[config.mk]
export PLATFORM = ihp-sg13g2
export DESIGN_NAME = arbitro_rr_flat
export DESIGN_NICKNAME = d
export VERILOG_FILES = /design/src/rtl/arbitro_rr_pkg.sv /design/src/rtl/arbitro_rr_if.sv /design/src/rtl/arbitro_rr_busca.sv /design/src/rtl/arbitro_rr.sv /design/src/flat_wrapper.sv
export SDC_FILE = /design/constraint.sdc
export NUM_CORES = 1
export LEC_CHECK = 0
export BUFFER_PORTS_ARGS = -buffer_cell sg13g2_buf_2
export CAP_MARGIN = 20
export CORE_MARGIN = 22
export CORE_UTILIZATION = 25
export DETAILED_ROUTE_END_ITERATION = 8
export PLACE_DENSITY = 0.45
export SLEW_MARGIN = 20
export SYNTH_ARGS = -nofsm -noshare
export SYNTH_HDL_FRONTEND = slang
export SYNTH_SLANG_ARGS = --single-unit
[constraint.sdc]
create_clock -name clk -period 1.1 [get_ports clk]
set_input_delay 0.055 -clock clk [delete_from_list [all_inputs] [get_ports clk]]
set_output_delay 0.055 -clock clk [all_outputs]
set_load 0.02 [all_outputs]
[src/rtl/arbitro_rr_pkg.sv]
// Shared definitions for the round-robin FIFO arbiter: state encoding,
// fixed input count and the grant-index width.
package arbitro_rr_pkg;

    localparam int NUM_ENTRADAS = 4;
    localparam int SEL_BITS     = 2;

    typedef enum logic [1:0] {
        IDLE    = 2'd0,
        ARBITRA = 2'd1,
        PAUSA   = 2'd2
    } estado_t;

    // Index to one-hot vector over the arbitrated FIFOs.
    function automatic logic [NUM_ENTRADAS-1:0] a_onehot(input logic [SEL_BITS-1:0] idx);
        return {{(NUM_ENTRADAS-1){1'b0}}, 1'b1} << idx;
    endfunction

endpackage

[src/rtl/arbitro_rr_if.sv]
// Arbiter-side bundle: FIFO status in, pop/mux/push controls out.
interface arbitro_rr_if;
    import arbitro_rr_pkg::*;

    logic [NUM_ENTRADAS-1:0] vacio;
    logic                    casi_lleno;
    logic [NUM_ENTRADAS-1:0] pop;
    logic [SEL_BITS-1:0]     selector;
    logic                    mux_enb;
    logic                    push;
    logic [NUM_ENTRADAS-1:0] activo;

    // Arbiter view.
    modport master (
        input  vacio, casi_lleno,
        output pop, selector, mux_enb, push, activo
    );

    // FIFO/mux environment view.
    modport slave (
        output vacio, casi_lleno,
        input  pop, selector, mux_enb, push, activo
    );
endinterface

[src/rtl/arbitro_rr_busca.sv]
// Round-robin search: first non-empty FIFO starting at ultimo+1, wrapping
// 3->0, with ultimo itself checked last.
module rr_busca
    import arbitro_rr_pkg::*;
(
    input  logic [NUM_ENTRADAS-1:0] vacio,
    input  logic [SEL_BITS-1:0]     ultimo,
    output logic [SEL_BITS-1:0]     idx,
    output logic                    hay_dato
);

    logic [SEL_BITS-1:0] cand;

    // Walk candidates from farthest to nearest so the nearest hit wins.
    always_comb begin
        idx      = '0;
        hay_dato = 1'b0;
        cand     = '0;
        for (int i = NUM_ENTRADAS; i >= 1; i--) begin
            cand = ultimo + SEL_BITS'(i);
            if (!vacio[cand]) begin
                idx      = cand;
                hay_dato = 1'b1;
            end
        end
    end

endmodule

[src/rtl/arbitro_rr.sv]
// Round-robin arbiter in front of the 4:1 mux. Pops the granted input FIFO
// for up to BURST words, then rotates. The mux select/enable and the output
// FIFO push follow each pop by one cycle, matching the registered FIFO dout.
module arbitro_rr
    import arbitro_rr_pkg::*;
#(
    parameter int BURST = 4
) (
    input  logic          clk,
    input  logic          reset,
    arbitro_rr_if.master  bus
);

    localparam logic [3:0] BURST_L = 4'(BURST);

    estado_t                 estado;
    logic [SEL_BITS-1:0]     grant;
    logic [SEL_BITS-1:0]     ultimo;
    logic [3:0]              cnt;
    logic [SEL_BITS-1:0]     selector_q;
    logic                    mux_enb_q;
    logic                    push_q;
    logic [NUM_ENTRADAS-1:0] activo_q;

    logic [SEL_BITS-1:0]     base;
    logic [SEL_BITS-1:0]     sig;
    logic                    hay;
    logic                    hace_pop;
    logic                    fin_rafaga;
    logic [NUM_ENTRADAS-1:0] pop_w;

    // From IDLE the search resumes after the last owner; while granted it
    // starts after the current owner, which is where a rotation goes next.
    assign base = (estado == IDLE) ? ultimo : grant;

    rr_busca u_busca (
        .vacio    (bus.vacio),
        .ultimo   (base),
        .idx      (sig),
        .hay_dato (hay)
    );

    // casi_lleno and reset both override an otherwise legal pop.
    assign hace_pop   = !reset && (estado == ARBITRA) && !bus.vacio[grant] && !bus.casi_lleno;
    assign fin_rafaga = (cnt + 4'd1) == BURST_L;

    // One-hot pop to the granted FIFO.
    always_comb begin
        pop_w = '0;
        if (hace_pop) pop_w[grant] = 1'b1;
    end

    // Grant FSM, burst counter and the delayed mux/push controls.
    always_ff @(posedge clk) begin
        if (reset) begin
            estado     <= IDLE;
            grant      <= '0;
            ultimo     <= SEL_BITS'(NUM_ENTRADAS - 1);
            cnt        <= '0;
            selector_q <= '0;
            mux_enb_q  <= 1'b0;
            push_q     <= 1'b0;
            activo_q   <= '0;
        end else begin
            mux_enb_q <= hace_pop;
            push_q    <= hace_pop;
            if (hace_pop) selector_q <= grant;

            case (estado)
                IDLE: begin
                    if (!bus.casi_lleno && hay) begin
                        grant    <= sig;
                        cnt      <= '0;
                        activo_q <= a_onehot(sig);
                        estado   <= ARBITRA;
                    end
                end
                ARBITRA: begin
                    if (bus.casi_lleno) begin
                        estado <= PAUSA;
                    end else if (hace_pop && !fin_rafaga) begin
                        cnt <= cnt + 4'd1;
                    end else begin
                        // Burst done or owner ran dry: hand over. A lone
                        // non-empty FIFO is found again with no bubble.
                        ultimo <= grant;
                        cnt    <= '0;
                        if (hay) begin
                            grant    <= sig;
                            activo_q <= a_onehot(sig);
                        end else begin
                            activo_q <= '0;
                            estado   <= IDLE;
                        end
                    end
                end
                PAUSA: begin
                    if (!bus.casi_lleno) estado <= ARBITRA;
                end
                default: estado <= IDLE;
            endcase
        end
    end

    assign bus.pop      = pop_w;
    assign bus.selector = selector_q;
    assign bus.mux_enb  = mux_enb_q;
    assign bus.push     = push_q;
    assign bus.activo   = activo_q;

endmodule

[src/flat_wrapper.sv]
// flat-port wrapper written by rule: the top's interface ports become plain ports
module arbitro_rr_flat import arbitro_rr_pkg::*;
#(
    parameter int BURST = 4
)
  (clk, reset, bus_vacio, bus_casi_lleno, bus_pop, bus_selector, bus_mux_enb, bus_push, bus_activo);
  arbitro_rr_if bus_i ();
  input  logic clk;
  input  logic reset;
  input wire logic [$bits(bus_i.vacio)-1:0] bus_vacio;
  input wire logic [$bits(bus_i.casi_lleno)-1:0] bus_casi_lleno;
  output wire logic [$bits(bus_i.pop)-1:0] bus_pop;
  output wire logic [$bits(bus_i.selector)-1:0] bus_selector;
  output wire logic [$bits(bus_i.mux_enb)-1:0] bus_mux_enb;
  output wire logic [$bits(bus_i.push)-1:0] bus_push;
  output wire logic [$bits(bus_i.activo)-1:0] bus_activo;
  assign bus_i.vacio = bus_vacio;
  assign bus_i.casi_lleno = bus_casi_lleno;
  assign bus_pop = bus_i.pop;
  assign bus_selector = bus_i.selector;
  assign bus_mux_enb = bus_i.mux_enb;
  assign bus_push = bus_i.push;
  assign bus_activo = bus_i.activo;
  arbitro_rr #(.BURST(BURST)) u_core (.clk(clk), .reset(reset), .bus(bus_i));
endmodule
== Word level (Yosys, flattened, before mapping) ==
Cells that the tools add are included.
Word-level totals
  flip-flop bits (word level): 17
  input bits: 7
  output and inout port bits: 12
  word-level logic and storage cells: 89
Operators by class
  add/subtract/negate cells: 4
  order comparisons: 6
  eq/ne operators: 10
  shift-type cells: 1
  multiplexer cells: 42
  bitwise operators: 2
  reduce and logical (&&, ||, !) cells: 17
Operators by type and width (count)
  4-bit two-way mux: 8
  2-bit two-way mux: 14
  4-bit one-hot mux with 2 select lines: 2
  2-bit by 3-bit < comparator with 1-bit output, second input constant: 5
  1-bit binary-select mux with 2-bit select: 5
  1-bit two-way mux: 10
  2-bit != test, second input constant: 4
  4-bit AND reduction: 2
  1-bit logical AND: 6
  3-bit != test, second input constant: 2
  2-bit one-hot mux with 3 select lines: 1
  3-bit AND reduction: 2
  5-bit AND reduction: 1
  2-bit adder, second input constant: 2
  4-bit by 1-bit adder with 4-bit output, second input constant: 1
  4-bit by 3-bit == test with 1-bit output, second input constant: 1
  1-bit zero test: 4
  2-bit one-hot mux with 2 select lines: 1
  1-bit by 2-bit left shift with 4-bit output, first input constant: 1
  2-bit by 1-bit adder with 2-bit output, second input constant: 1
  1-bit demux with 2-bit select: 1
  2-bit by 1-bit == test with 1-bit output, second input constant: 1
  2-bit == test, second input constant: 1
  2-bit by 1-bit greater-or-equal comparator with 1-bit output, second input constant: 1
  4 further kinds: 5

== Logic depth before layout (Yosys ltp) ==
Gate-level depths: netlist (run 1).
  word-level depth: 13
  gate-level depth with buffers: 7
  mapped depth without buffers: 6

== Hierarchy ==
From an unflattened synthesis (run 1), not the netlist that was laid out.
Second synthesis, totals
  cell total of the unflattened synthesis: 123
  area total of the unflattened synthesis: 1838.0 µm²
Modules (own cells, without submodules)
  arbitro_rr: times used 1, cells an instance 109, area each 1685.6 µm², seq. area each 832.8 µm²
  rr_busca: times used 1, cells an instance 14, area each 152.4 µm², seq. area each 0.0 µm²

== Worst setup path after synthesis (run 1) ==
No wires, ideal clock.
  path type: register -> register
  start point: register u_core.estado[0]
  end point: register u_core.activo_q[1] (netlist: u_core.bus.activo[1])
  library setup time: 0.127 ns
  data arrival time: 0.998 ns
  data required time: 0.973 ns
  path slack: -0.025 ns
  stages on the path, launching flop included: 8
  path buffers: 1
  clock period less this slack: 1.125 ns
  cells stage by stage: dfrbpq_1 buf_8 nor2_2 mux2_1 a221oi_1 or3_1 nand3b_1 a21oi_1
On the way
  cells in the longest elaborated chain, start to end: 13
  elaborated cells between the ends (all ways): 38
  classes of those cells: 3 x add/sub; 4 x eq/ne; 1 x shift; 22 x mux; 8 x reduce/logical
Ends and longest elaborated chain
  start, declared: RTL line arbitro_rr.sv:16  | estado_t estado;
  start signal, assigned: RTL line arbitro_rr.sv:56  | estado <= IDLE;
  start signal, assigned: RTL line arbitro_rr.sv:75  | estado <= ARBITRA;
  start signal, assigned: RTL line arbitro_rr.sv:80  | estado <= PAUSA;
  2-bit zero test: RTL line arbitro_rr.sv:34, arbitro_rr.sv:69
  2-bit two-way mux: RTL line arbitro_rr.sv:34  | assign base = (estado == IDLE) ? ultimo : grant;
  2-bit adder or 1-bit binary-select mux with 2-bit select (tied branches): RTL line arbitro_rr_busca.sv:20, arbitro_rr_busca.sv:21
  1-bit binary-select mux with 2-bit select or 1-bit two-way mux (tied branches): RTL line arbitro_rr_busca.sv:21  | if (!vacio[cand]) begin
  1-bit two-way mux (not written as such) or 2-bit two-way mux (tied branches): RTL line arbitro_rr_busca.sv:21
  2-bit two-way mux (3 in a row): RTL line arbitro_rr_busca.sv:21
  1-bit by 2-bit left shift with 4-bit output: RTL line arbitro_rr_pkg.sv:16  | return {{(NUM_ENTRADAS-1){1'b0}}, 1'b1} << idx;
  4-bit two-way mux: RTL line arbitro_rr.sv:88  | if (hay) begin
  4-bit two-way mux: RTL line arbitro_rr.sv:81  | end else if (hace_pop && !fin_rafaga) begin
  4-bit two-way mux: RTL line arbitro_rr.sv:79  | if (bus.casi_lleno) begin
  4-bit one-hot mux with 2 select lines: RTL line arbitro_rr.sv:69  | case (estado)
  end signal, assigned: RTL line arbitro_rr.sv:74  | activo_q <= a_onehot(sig);
  end signal, assigned: RTL line arbitro_rr.sv:90  | activo_q <= a_onehot(sig);
  end, declared: RTL line arbitro_rr.sv:23  | logic [NUM_ENTRADAS-1:0] activo_q;
Parallel ways exist; a longest one is shown, timed or not. The select of a mux whose other input is x is not followed.
A chain may end at the register's enable or synchronous reset.

== Worst setup path in the final report (run 1) ==
  start point: register u_core.grant[1]
  end point: output bus_pop[1]
On the way
  cells in the longest elaborated chain, start to end: 6
  elaborated cells between the ends (all ways): 11
  classes of those cells: 2 x order compare; 5 x mux; 4 x reduce/logical
Ends and longest elaborated chain
  start, declared: RTL line arbitro_rr.sv:17  | logic [SEL_BITS-1:0] grant;
  start signal, assigned: RTL line arbitro_rr.sv:72  | grant <= sig;
  start signal, assigned: RTL line arbitro_rr.sv:89  | grant <= sig;
  parallel branches: the longest is 5 deep, another holds 2-bit by 3-bit < comparator with 1-bit output
  4-bit two-way mux *: RTL line arbitro_rr.sv:50  | if (hace_pop) pop_w[grant] = 1'b1;
  end, declared: RTL line flat_wrapper.sv:12  | output wire logic [$bits(bus_i.pop)-1:0] bus_pop;
Mark *: on every way between the ends. The select of a mux whose other input is x is not followed.

==> results of run 1 <==
==> area by class of cell <==
type	count	area, sq um
Clock buffer	5	72.6
Clock inverter	3	16.3
Fill cell	490	4630
Multi-Input combinational cell	92	992
Sequential cell	17	836
Tie cell	17	123
Timing Repair Buffer	49	468
Inverter	7	43.5
==> worst max-delay path: cells and delay by family, from the launching register on <==
| family | cells | cell delay (ps) |
|---|---|---|
| mux | 1 | 230 |
| flops | 1 | 200 |
| buf+inv | 3 | 310 |
| simple gates | 2 | 180 |
==> through the flow <==
stage	utilization [%]	instances
6_report	35.5	190
4_1_cts	35.4	191
2_1_floorplan	-	140
5_1_grt	35.5	190
3_5_place_dp	31.5	174
3_3_place_gp	31.5	174
==> Yosys cell counts <==
| library cell | number |
|---|---|
| dfrbpq_1 | 17 |
| nand2_1 | 15 |
| nor2_1 | 14 |
| o21ai_1 | 11 |
| a21oi_1 | 9 |
| inv_1 | 7 |
| or2_1 | 6 |
| nor3_1 | 5 |
| buf_1 | 4 |
| mux2_1 | 4 |
| or3_1 | 4 |
| a221oi_1 | 3 |
| a22oi_1 | 3 |
| nand2b_1 | 3 |
| nand3b_1 | 3 |
| nor2b_1 | 3 |
| buf_8 | 2 |
| nand3_1 | 2 |
| a21oi_2 | 1 |
| and2_1 | 1 |
| buf_4 | 1 |
| mux4_1 | 1 |
| nand4_1 | 1 |
| nor2_2 | 1 |
| or4_1 | 1 |
| tiehi | 1 |
| xnor2_1 | 1 |
==> logic make-up (layout without fill, tap and decap cells) <==
group / after synthesis / count (layout)
compound gates: 27 / 27
other cells: 1 / 17
simple gates: 59 / 59
xor+xnor: 1 / 1
flops: 17 / 17
mux: 5 / 5
buf+inv: 14 / 64
==> path summary, 6_finish.rpt <==
path | end | cells past startpoint | start | slack, ps
max | bus_pop[1] | 6 | u_core.grant[1] | -60
min | u_core.estado[0] | 2 | bus_casi_lleno | 7
max reg2reg | u_core.bus.activo[0] | 7 | u_core.grant[1] | -60
min reg2reg | u_core.bus.activo[1] | 2 | u_core.bus.activo[1] | 300
==> timing repair <==
item | in CTS | in global routing
setup buffers | 9 | 2
pin swaps | 4 | 2
resized for setup | 21 | 6
endpoints found under the setup margin | 12 | 18
hold endpoints to repair | 0 | 0
==> metal layers <==
| layer | track usage [%] | up-vias |
|---|---|---|
| Metal2 | 8.50 | 452 |
| Metal3 | 5.70 | 8 |
| Metal5 | 0 | - |
| Metal1 | - | 554 |
| Metal4 | 0 | 0 |
==> flip-flops by register name, summed over array words and instances (netlist names) <==
name / count
u_core.bus.activo: 4
u_core.estado: 2
u_core.cnt: 4
u_core.bus.mux_enb: 1
u_core.bus.selector: 2
u_core.grant: 2
u_core.ultimo: 2
==> power breakdown <==
part / switching [W] / total (W) / internal (W)
clock network: 0.000165 / 0.000340 / 0.000175
registers: 0.0000116 / 0.000870 / 0.000859
logic: 0.000109 / 0.000201 / 0.0000916
==> reports/metrics.yaml, run 1 <==
crit_required_ps: 1040
path_class: "reg -> out"
rsz0062_at_grt: "yes"
yosys.area.top_type: "dfrbpq_1"
wirelength_metal2_mm: 2.14
drt_iter0_drc: 46
ios: 19
routed_wl_mm: 4.11
gp_congestion: 0.540
wl_metal4_um: 32
setup.worst_path.end_class: "output port"
worstPathCellList: "mux4_1 -> nand3b_1 -> buf_4 -> buf_8 -> nor3_2 -> buf_2"
top_layer_used: "Metal4"
well_tap_count: 0
grtUsageTotal_pct: 3.47
cp_slowest_cell: "mux4_1"
avgSynthCellArea_sq_um: 15.2
whs_ps: 7.19
ant_nets: 0
synthXorXnorAreaFrac_pct: 0.771
antenna_found_initial: 0
maxSlewViolCount: 0
setup_ws_ps: -61.2
worst_pin_slew_ps: 191
start_util_pct: 26.2
nets: 196
wl_per_cell_um: 21.6
drv_cap: 0
clk_pin_slew_ps: 40
dpl.hpwl_mm: 3.12
clock_latency_ps: 190
synthMuxAreaShare_pct: 5.88
cts-htree-levels: 2
grt_pass1_wl_mm: 6.59
drv_fanout: 0
crit_arrival_ps: 1110
die_area_sq_um: 17100
placed_area_sq_um: 2260
cts-hold-fix-buffers: 0
die_w_um: 131
synth_area_sq_um: 1880
setup-tns-final_ps: -455
firstDrtPassIters: 4
die_y_um: 131
fp.coreArea_sq_um: 7190
portBuffers: 18
dr_wl_metal3_mm: 1.94
grt_pass1_vias: 1074
leakagePower_nw: 298
synth_comb_area_leader: "simple AND/OR/NAND/NOR gates"
numCtsBuffers: 5
setup_viol: 12
antenna_cells: 0
skew_ps: 5.23
hold_path_class: "in -> reg"
status: "finished, violations left"
vias_per_cell: 5.34
cts.sinks: 17
synthSimpleGateAreaFrac_pct: 27.5
final_layout_size_suffix_gt1_share_pct: 27.9
cts_tree: "done"
clockBufferDepth: 2
mostFrequentLayoutCells: "22 x buf_2, 22 x buf_1, 17 x tiehi"
ys_warn_count: 1
clock.fmax_ghz: 0.861
synth-compound-area-share_pct: 14.4
p_total_w: 0.00141
via_count: 1014
syn_inst: 124
synthTopCellsByArea: "dfrbpq_1 44%, nand2_1 5.8%, nor2_1 5.4%, o21ai_1 5.3%, a21oi_1 4.3%"
grt_max_degree: 8
drc: 0
cts-root-buf: "buf_4"
timing_hold_violations_final: 0
max_stage_delay_ps: 230
violations: "negative setup slack"
final_cell_area_sq_um: 2550
crit_fanout: 3
synth_top_area_share_pct: 44.2
fp-row-count: 22
power.density_nw_per_um2: 553
yosysSeqAreaShare_pct: 44.2
yosysUniqueCellTypes: 27
ir_drop_mv: 3.32
timing.final.crit_share_pct: 106
area_delta_synth_final_pct: 35.5
crit_path_start_kind: "flip-flop"
ys_ff_latch: 17
maxSlewHeadroom_pct: 92.4
dp_slack_ps: -36.4
grt_overflow_total: 0
fin_crit_ps: 1160
No activity file was read; power rests on OpenSTA's default activity.
==> run 2: changes to the inputs <==
--- a/config.mk
+++ b/config.mk
@@ -7,10 +7,10 @@
 export LEC_CHECK = 0
 export BUFFER_PORTS_ARGS = -buffer_cell sg13g2_buf_2
 export CAP_MARGIN = 20
-export CORE_MARGIN = 22
-export CORE_UTILIZATION = 25
+export CORE_AREA = 22 22 85 88
 export DETAILED_ROUTE_END_ITERATION = 8
-export PLACE_DENSITY = 0.45
+export DIE_AREA = 0 0 107 110
+export PLACE_DENSITY = 0.76
 export SLEW_MARGIN = 20
 export SYNTH_ARGS = -nofsm -noshare
 export SYNTH_HDL_FRONTEND = slang
==> constraint.sdc (replaced) <==
create_clock -name clk -period 1.1 [get_ports clk]
set_input_delay 0.055 -clock clk [delete_from_list [all_inputs] [get_ports clk]]
set_output_delay 0.055 -clock clk [all_outputs]
set_load 0.05 [all_outputs]
==> run 2 against run 1 <==
  * The flow still finishes with violations (negative setup slack)
  * Flip-flop and latch count is the same
  * Total power fell by 6.2%
  * Die area is 31% lower
  * Combinational power increased by 7%
  * Clock-buffer cell count is the same
  * Via count rose by 3.6%
==> reports/metrics.yaml, run 2 (synthesis results as in run 1) <==
fill_cells: 217  # was 490
maxSlewViolCount: 0  # unchanged
violations: "negative setup slack"  # unchanged
die_area_sq_um: 11800  # was 17100 sq um
wirelength_metal2_mm: 2.04  # was 2.14 mm
die_y_um: 110  # was 131 um
skew_ps: 6.92  # was 5.23 ps
dp_cells: 168  # was 174
area_delta_synth_final_pct: 31.9  # was 35.5%
hold_path_class: "in -> reg"  # unchanged
vias_per_cell: 5.68  # was 5.34
cts-htree-levels: 2  # unchanged
antenna_found_initial: 0  # unchanged
fin_crit_ps: 1200  # was 1160 ps
maxSlewHeadroom_pct: 91.6  # was 92.4%
clock.fmax_ghz: 0.836  # was 0.861 GHz
worst_r2r_path_depth: 8  # was 7
crit_arrival_ps: 1140  # was 1110 ps
setup.worst_path.end_class: "output port"  # unchanged
grt_pass1_vias: 978  # was 1074
r2r_start: "u_core.grant[1]"  # unchanged
timing_hold_violations_final: 0  # unchanged
nets: 191  # was 196
clockBufferDepth: 2  # unchanged
fp.coreArea_sq_um: 4040  # was 7190 sq um
path_class: "reg -> out"  # unchanged
grt_max_degree: 8  # unchanged
hp-start: "bus_casi_lleno"  # unchanged
crit_path_start_kind: "flip-flop"  # unchanged
grt_overflow_total: 0  # unchanged
grtUsageTotal_pct: 4.59  # was 3.47%
portBuffers: 18  # unchanged
p_total_w: 0.00132  # was 0.00141 W
fp-row-count: 17  # was 22
clock_latency_ps: 190  # about the same
timing.final.crit_share_pct: 109  # was 106%
r2r_end: "u_core.grant[1]"  # was u_core.bus.activo[0]
start_util_pct: 46.6  # was 26.2%
placed_area_sq_um: 2210  # was 2260 sq um
clk_pin_slew_ps: 60  # was 40 ps
hold_depth: 3  # was 2
die_w_um: 107  # was 131 um
setup_ws_ps: -96.2  # was -61.2 ps
status: "finished, violations left"  # unchanged
layout_commonest_cell: "buf_2"
ios: 19  # unchanged
worst_pin_slew_ps: 211  # was 191 ps
cts-root-buf: "buf_2"  # was buf_4
dpl.hpwl_mm: 2.88  # was 3.12 mm
drc: 0  # unchanged
final_layout_size_suffix_gt1_share_pct: 27.6  # was 27.9%
numCtsBuffers: 5  # unchanged
final_cell_area_sq_um: 2480  # was 2550 sq um
firstDrtPassIters: 4  # unchanged
cts_tree: "done"  # unchanged
mostFrequentLayoutCells: "25 x buf_2, 19 x buf_1, 17 x tiehi"  # was 22 x buf_2, 22 x buf_1, 17 x tiehi
min_to: "u_core.estado[1]"  # was u_core.estado[0]
via_count: 1050  # was 1014
stdcell_count: 185  # was 190
wl_metal4_um: 275  # was 32 um
drv_fanout: 0  # unchanged
ir_drop_mv: 3.44  # was 3.32 mV
well_tap_count: 0  # unchanged
routed_wl_mm: 3.87  # was 4.11 mm
drv_cap: 0  # unchanged
dr_wl_metal3_mm: 1.55  # was 1.94 mm
grt_pass1_wl_mm: 5.88  # was 6.59 mm
fin_util_pct: 61.5  # was 35.5%
leakagePower_nw: 111  # was 298 nW
antenna_cells: 0  # unchanged
wl_per_cell_um: 20.9  # was 21.6 um
top_layer_used: "Metal4"  # unchanged
cts.sinks: 17  # unchanged
rsz0062_at_grt: "yes"  # unchanged
r2r_slack_ps: -80  # was -60 ps
power.density_nw_per_um2: 533  # was 553 nW/um^2
drt_iter0_drc: 76  # was 46
ant_nets: 0  # unchanged
gp_congestion: 0.496  # was 0.540
crit_fanout: 3  # unchanged
setup_viol: 14  # was 12
crit_required_ps: 1040  # about the same
## run 2: per-layer routing
| layer | global-route usage [%] | up-vias |
|---|---|---|
| Metal2 | 12.2 | 461 |
| Metal5 | 0 | - |
| Metal3 | 6.75 | 49 |
| Metal4 | 0 | 0 |
| Metal1 | - | 540 |
## run 2: critical path, cell delays in order, from the launching register on
cell and delay (ps):
dfrbpq_2 210, mux4_1 240, nand3b_1 150, buf_2 120, nor3_2 110, buf_8 120
## run 2: per-stage QoR
step                      hold WS, ps  setup TNS, ps  worst slack (ps)
after detailed placement          200           -158             -42.2
after CTS                        8.37           -453             -84.5
after floorplan                   113           -292              -129
after global routing             23.3          -1800              -167
after global placement            200          -1.92             -1.92
final                            26.4           -774             -96.2
## run 2: layout make-up
class | instances | area (sq um) | share of cell area [%]
multi-input combinational | 92 | 992 | 40.0
sequential | 17 | 838 | 33.7
timing repair buffer | 44 | 430 | 17.3
tie | 17 | 123 | 4.97
clock buffer | 5 | 45.4 | 1.83
inverter | 7 | 38.1 | 1.53
clock inverter | 3 | 16.3 | 0.657
## run 2: worst max-delay path by stage
stage	to	cells after the start	from	slack (ps)
after floorplan	bus_pop[0]	5	u_core.grant[1]	-130
after global placement	u_core.cnt[2]	5	u_core.grant[1]	-2
after global routing	bus_pop[2]	6	u_core.grant[1]	-170
final	bus_pop[0]	5	u_core.grant[1]	-100
after detailed placement	u_core.cnt[2]	6	u_core.grant[1]	-40
after CTS	bus_pop[1]	5	u_core.grant[1]	-80
## run 2: power by group
group | switching (W) | total, W | internal, W
combinational | 0.000126 | 0.000215 | 0.0000889
sequential | 0.0000112 | 0.000867 | 0.000856
clock | 0.000143 | 0.000241 | 0.0000984
## run 2: repair_timing
action	in CTS	in global routing
pin swaps	5	12
hold buffers	1	0
setup buffers	7	3
resized for setup	22	8
endpoints found under the hold margin	1	0
endpoints found under the setup margin	12	17
==> run 3: changes to the inputs <==
==> constraint.sdc (replaced) <==
create_clock -name clk -period 1.1 [get_ports clk]
set_input_delay 0.055 -clock clk [delete_from_list [all_inputs] [get_ports clk]]
set_output_delay 0.055 -clock clk [all_outputs]
set_load 0.1 [all_outputs]
==> run 3 against run 2 <==
  * The run still ends with negative setup slack unresolved
  * Fmax fell by 3.5%
  * Clock-buffer cell count stayed put
  * Worst setup slack got worse by 44 ps
  * Non-clock buffer count up 3
  * Wire length up 0.44%
  * Core utilization increased by 4.5 points
  * Clock skew rose by 4.5 ps
  * Cell count grew 1.6%
  * Sequential power about the same
  * Design area is 7.4% higher
  * Critical endpoint is now bus_pop[2]
  * Highest routed layer unchanged
==> reports/metrics.yaml, run 3 (synthesis results as in run 1) <==
status: "finished, violations left"  # unchanged
violations: "negative setup slack"  # unchanged
numCtsBuffers: 5  # unchanged
routed_wl_mm: 3.89  # was 3.87 mm
fin_crit_ps: 1240  # was 1200 ps
drc: 0  # unchanged
min_to: "u_core.estado[0]"  # was u_core.estado[1]
timing_hold_violations_final: 0  # unchanged
fin_util_pct: 66.0  # was 61.5%
antenna_found_initial: 0  # unchanged
cts-root-buf: "buf_2"  # unchanged
vias_per_cell: 5.70  # was 5.68
ir_drop_mv: 3.73  # was 3.44 mV
crit_fanout: 3  # unchanged
ios: 19  # unchanged
via_count: 1072  # was 1050
crit_path_start_kind: "flip-flop"  # unchanged
seq_power_share_pct: 63.9  # was 65.5%
firstDrtPassIters: 4  # unchanged
crit_required_ps: 1040  # about the same
final_layout_size_suffix_gt1_share_pct: 28.7  # was 27.6%
die_y_um: 110  # unchanged
skew_ps: 11.4  # was 6.92 ps
grt_max_degree: 9  # was 8
grt_overflow_total: 0  # unchanged
fp.coreArea_sq_um: 4040  # unchanged
rsz0062_at_grt: "yes"  # unchanged
portBuffers: 18  # unchanged
fp-row-count: 17  # unchanged
cp_slowest_cell: "mux4_1"  # unchanged
timing.final.crit_share_pct: 113  # was 109%
p_sw_w: 0.000306  # was 0.000280 W
cts.sinks: 17  # unchanged
maxSlewViolCount: 0  # unchanged
gp_congestion: 0.513  # was 0.496
setup.worst_path.end_class: "output port"  # unchanged
antenna_cells: 0  # unchanged
wl_per_cell_um: 20.7  # was 20.9 um
clk_pin_slew_ps: 60  # about the same
drv_cap: 0  # unchanged
cts-hold-fix-buffers: 0  # was 1
grt_pass1_vias: 1017  # was 978
worst_r2r_path_depth: 8  # unchanged
cts-htree-levels: 2  # unchanged
max_stage_delay_ps: 240  # about the same
clock.fmax_ghz: 0.806  # was 0.836 GHz
pwr-share-comb_pct: 18.2  # was 16.3%
dp_slack_ps: -75.4  # was -42.2 ps
grtUsageTotal_pct: 4.82  # was 4.59%
dpl.hpwl_mm: 2.93  # was 2.88 mm
r2r_start: "u_core.grant[1]"  # unchanged
setup_viol: 13  # was 14
crit_arrival_ps: 1190  # was 1140 ps
clock_latency_ps: 190  # about the same
well_tap_count: 0  # unchanged
hp-start: "bus_casi_lleno"  # unchanged
maxSlewHeadroom_pct: 91.4  # was 91.6%
hold_depth: 2  # was 3
internal-power_w: 0.00105  # was 0.00104 W
drt_iter0_drc: 62  # was 76
power.density_nw_per_um2: 508  # was 533 nW/um^2
worstPathCellList: "mux4_1 -> nand3b_1 -> inv_1 -> nand2_2 -> nor2_2 -> buf_16"  # was mux4_1 -> nand3b_1 -> buf_2 -> nor3_2 -> buf_8
grt_pass1_wl_mm: 6.16  # was 5.88 mm
drv_fanout: 0  # unchanged
mostFrequentLayoutCells: "24 x buf_2, 20 x buf_1, 17 x tiehi"  # was 25 x buf_2, 19 x buf_1, 17 x tiehi
area_delta_synth_final_pct: 41.6  # was 31.9%
fill_cells: 197  # was 217
p_clk_share_pct: 17.9  # was 18.2%
layout_commonest_cell: "buf_2"  # unchanged
path_class: "reg -> out"  # unchanged
cts_tree: "done"  # unchanged
worst_pin_slew_ps: 216  # was 211 ps
leakagePower_nw: 107  # was 111 nW
die_area_sq_um: 11800  # unchanged
start_util_pct: 46.6  # unchanged
stdcell_count: 188  # was 185
ant_nets: 0  # unchanged
nets: 194  # was 191
clockBufferDepth: 2  # unchanged
dp_cells: 172  # was 168
hold_path_class: "in -> reg"  # unchanged
p_sw_share_pct: 22.6  # was 21.2%
r2r_end: "u_core.cnt[2]"  # was u_core.grant[1]
setup_ws_ps: -140  # was -96.2 ps
r2r_slack_ps: -70  # was -80 ps
die_w_um: 107  # unchanged
## run 3: through the flow
step | setup TNS [ps] | hold slack (ps) | power [W] | area (sq um)
6_report | -936 | 15.0 | 0.00135 | 2670
4_1_cts | -1010 | 8.56 | 0.00135 | 2570
3_3_place_gp | -132 | 204 | 0.00109 | 2400
2_1_floorplan | -575 | 113 | 0.00104 | 2020
3_5_place_dp | -333 | 209 | 0.00110 | 2400
5_1_grt | -2150 | 1.20 | 0.00141 | 2670
## run 3: worst max path at each step
| stage | start | endpoint | slack [ps] | cells past startpoint |
|---|---|---|---|---|
| after CTS | u_core.grant[1] | bus_pop[0] | -170 | 5 |
| final | u_core.grant[1] | bus_pop[2] | -140 | 6 |
| after detailed placement | u_core.grant[1] | u_core.cnt[2] | -80 | 6 |
| after global placement | u_core.grant[1] | bus_pop[0] | -40 | 5 |
| after floorplan | u_core.grant[1] | bus_pop[0] | -140 | 5 |
| after global routing | u_core.grant[1] | bus_pop[2] | -240 | 6 |
## run 3: worst max-delay path, delay by kind of cell, from the launching register on
| family | cells | cell delay, ps |
|---|---|---|
| multiplexers | 1 | 240 |
| AND/OR/NAND/NOR | 3 | 350 |
| buffers and inverters | 2 | 200 |
| flip-flops | 1 | 210 |
## run 3: power groups by stage
stage / Clock [W] / Combinational (W) / Sequential, W
floorplan: 0 / 0.000129 / 0.000913
global placement: 0 / 0.000214 / 0.000877
detailed placement: 0 / 0.000219 / 0.000879
CTS: 0.000250 / 0.000231 / 0.000865
global route: 0.000276 / 0.000266 / 0.000865
finish: 0.000243 / 0.000246 / 0.000866
## run 3: area by class of cell
| type | count | area (sq um) | share of cell area [%] |
|---|---|---|---|
| Clock inverter | 3 | 16.3 | 0.612 |
| Tie cell | 17 | 123 | 4.63 |
| Multi-Input combinational cell | 92 | 1000 | 37.6 |
| Sequential cell | 17 | 835 | 31.3 |
| Inverter | 7 | 38.1 | 1.43 |
| Clock buffer | 5 | 45.4 | 1.70 |
| Timing Repair Buffer | 47 | 606 | 22.7 |
## run 3: routing by layer
layer	up-vias	GRT usage [%]	routed length, um
Metal1	545	-	-
Metal5	-	0	0
Metal4	0	0	212
Metal2	478	12.3	1980
Metal3	49	7.48	1700
## run 3: repair_timing
item	4_1_cts	5_1_grt
endpoints found under the setup margin	13	18
pin swaps	7	14
setup buffers	6	3
gates resized for setup	14	14
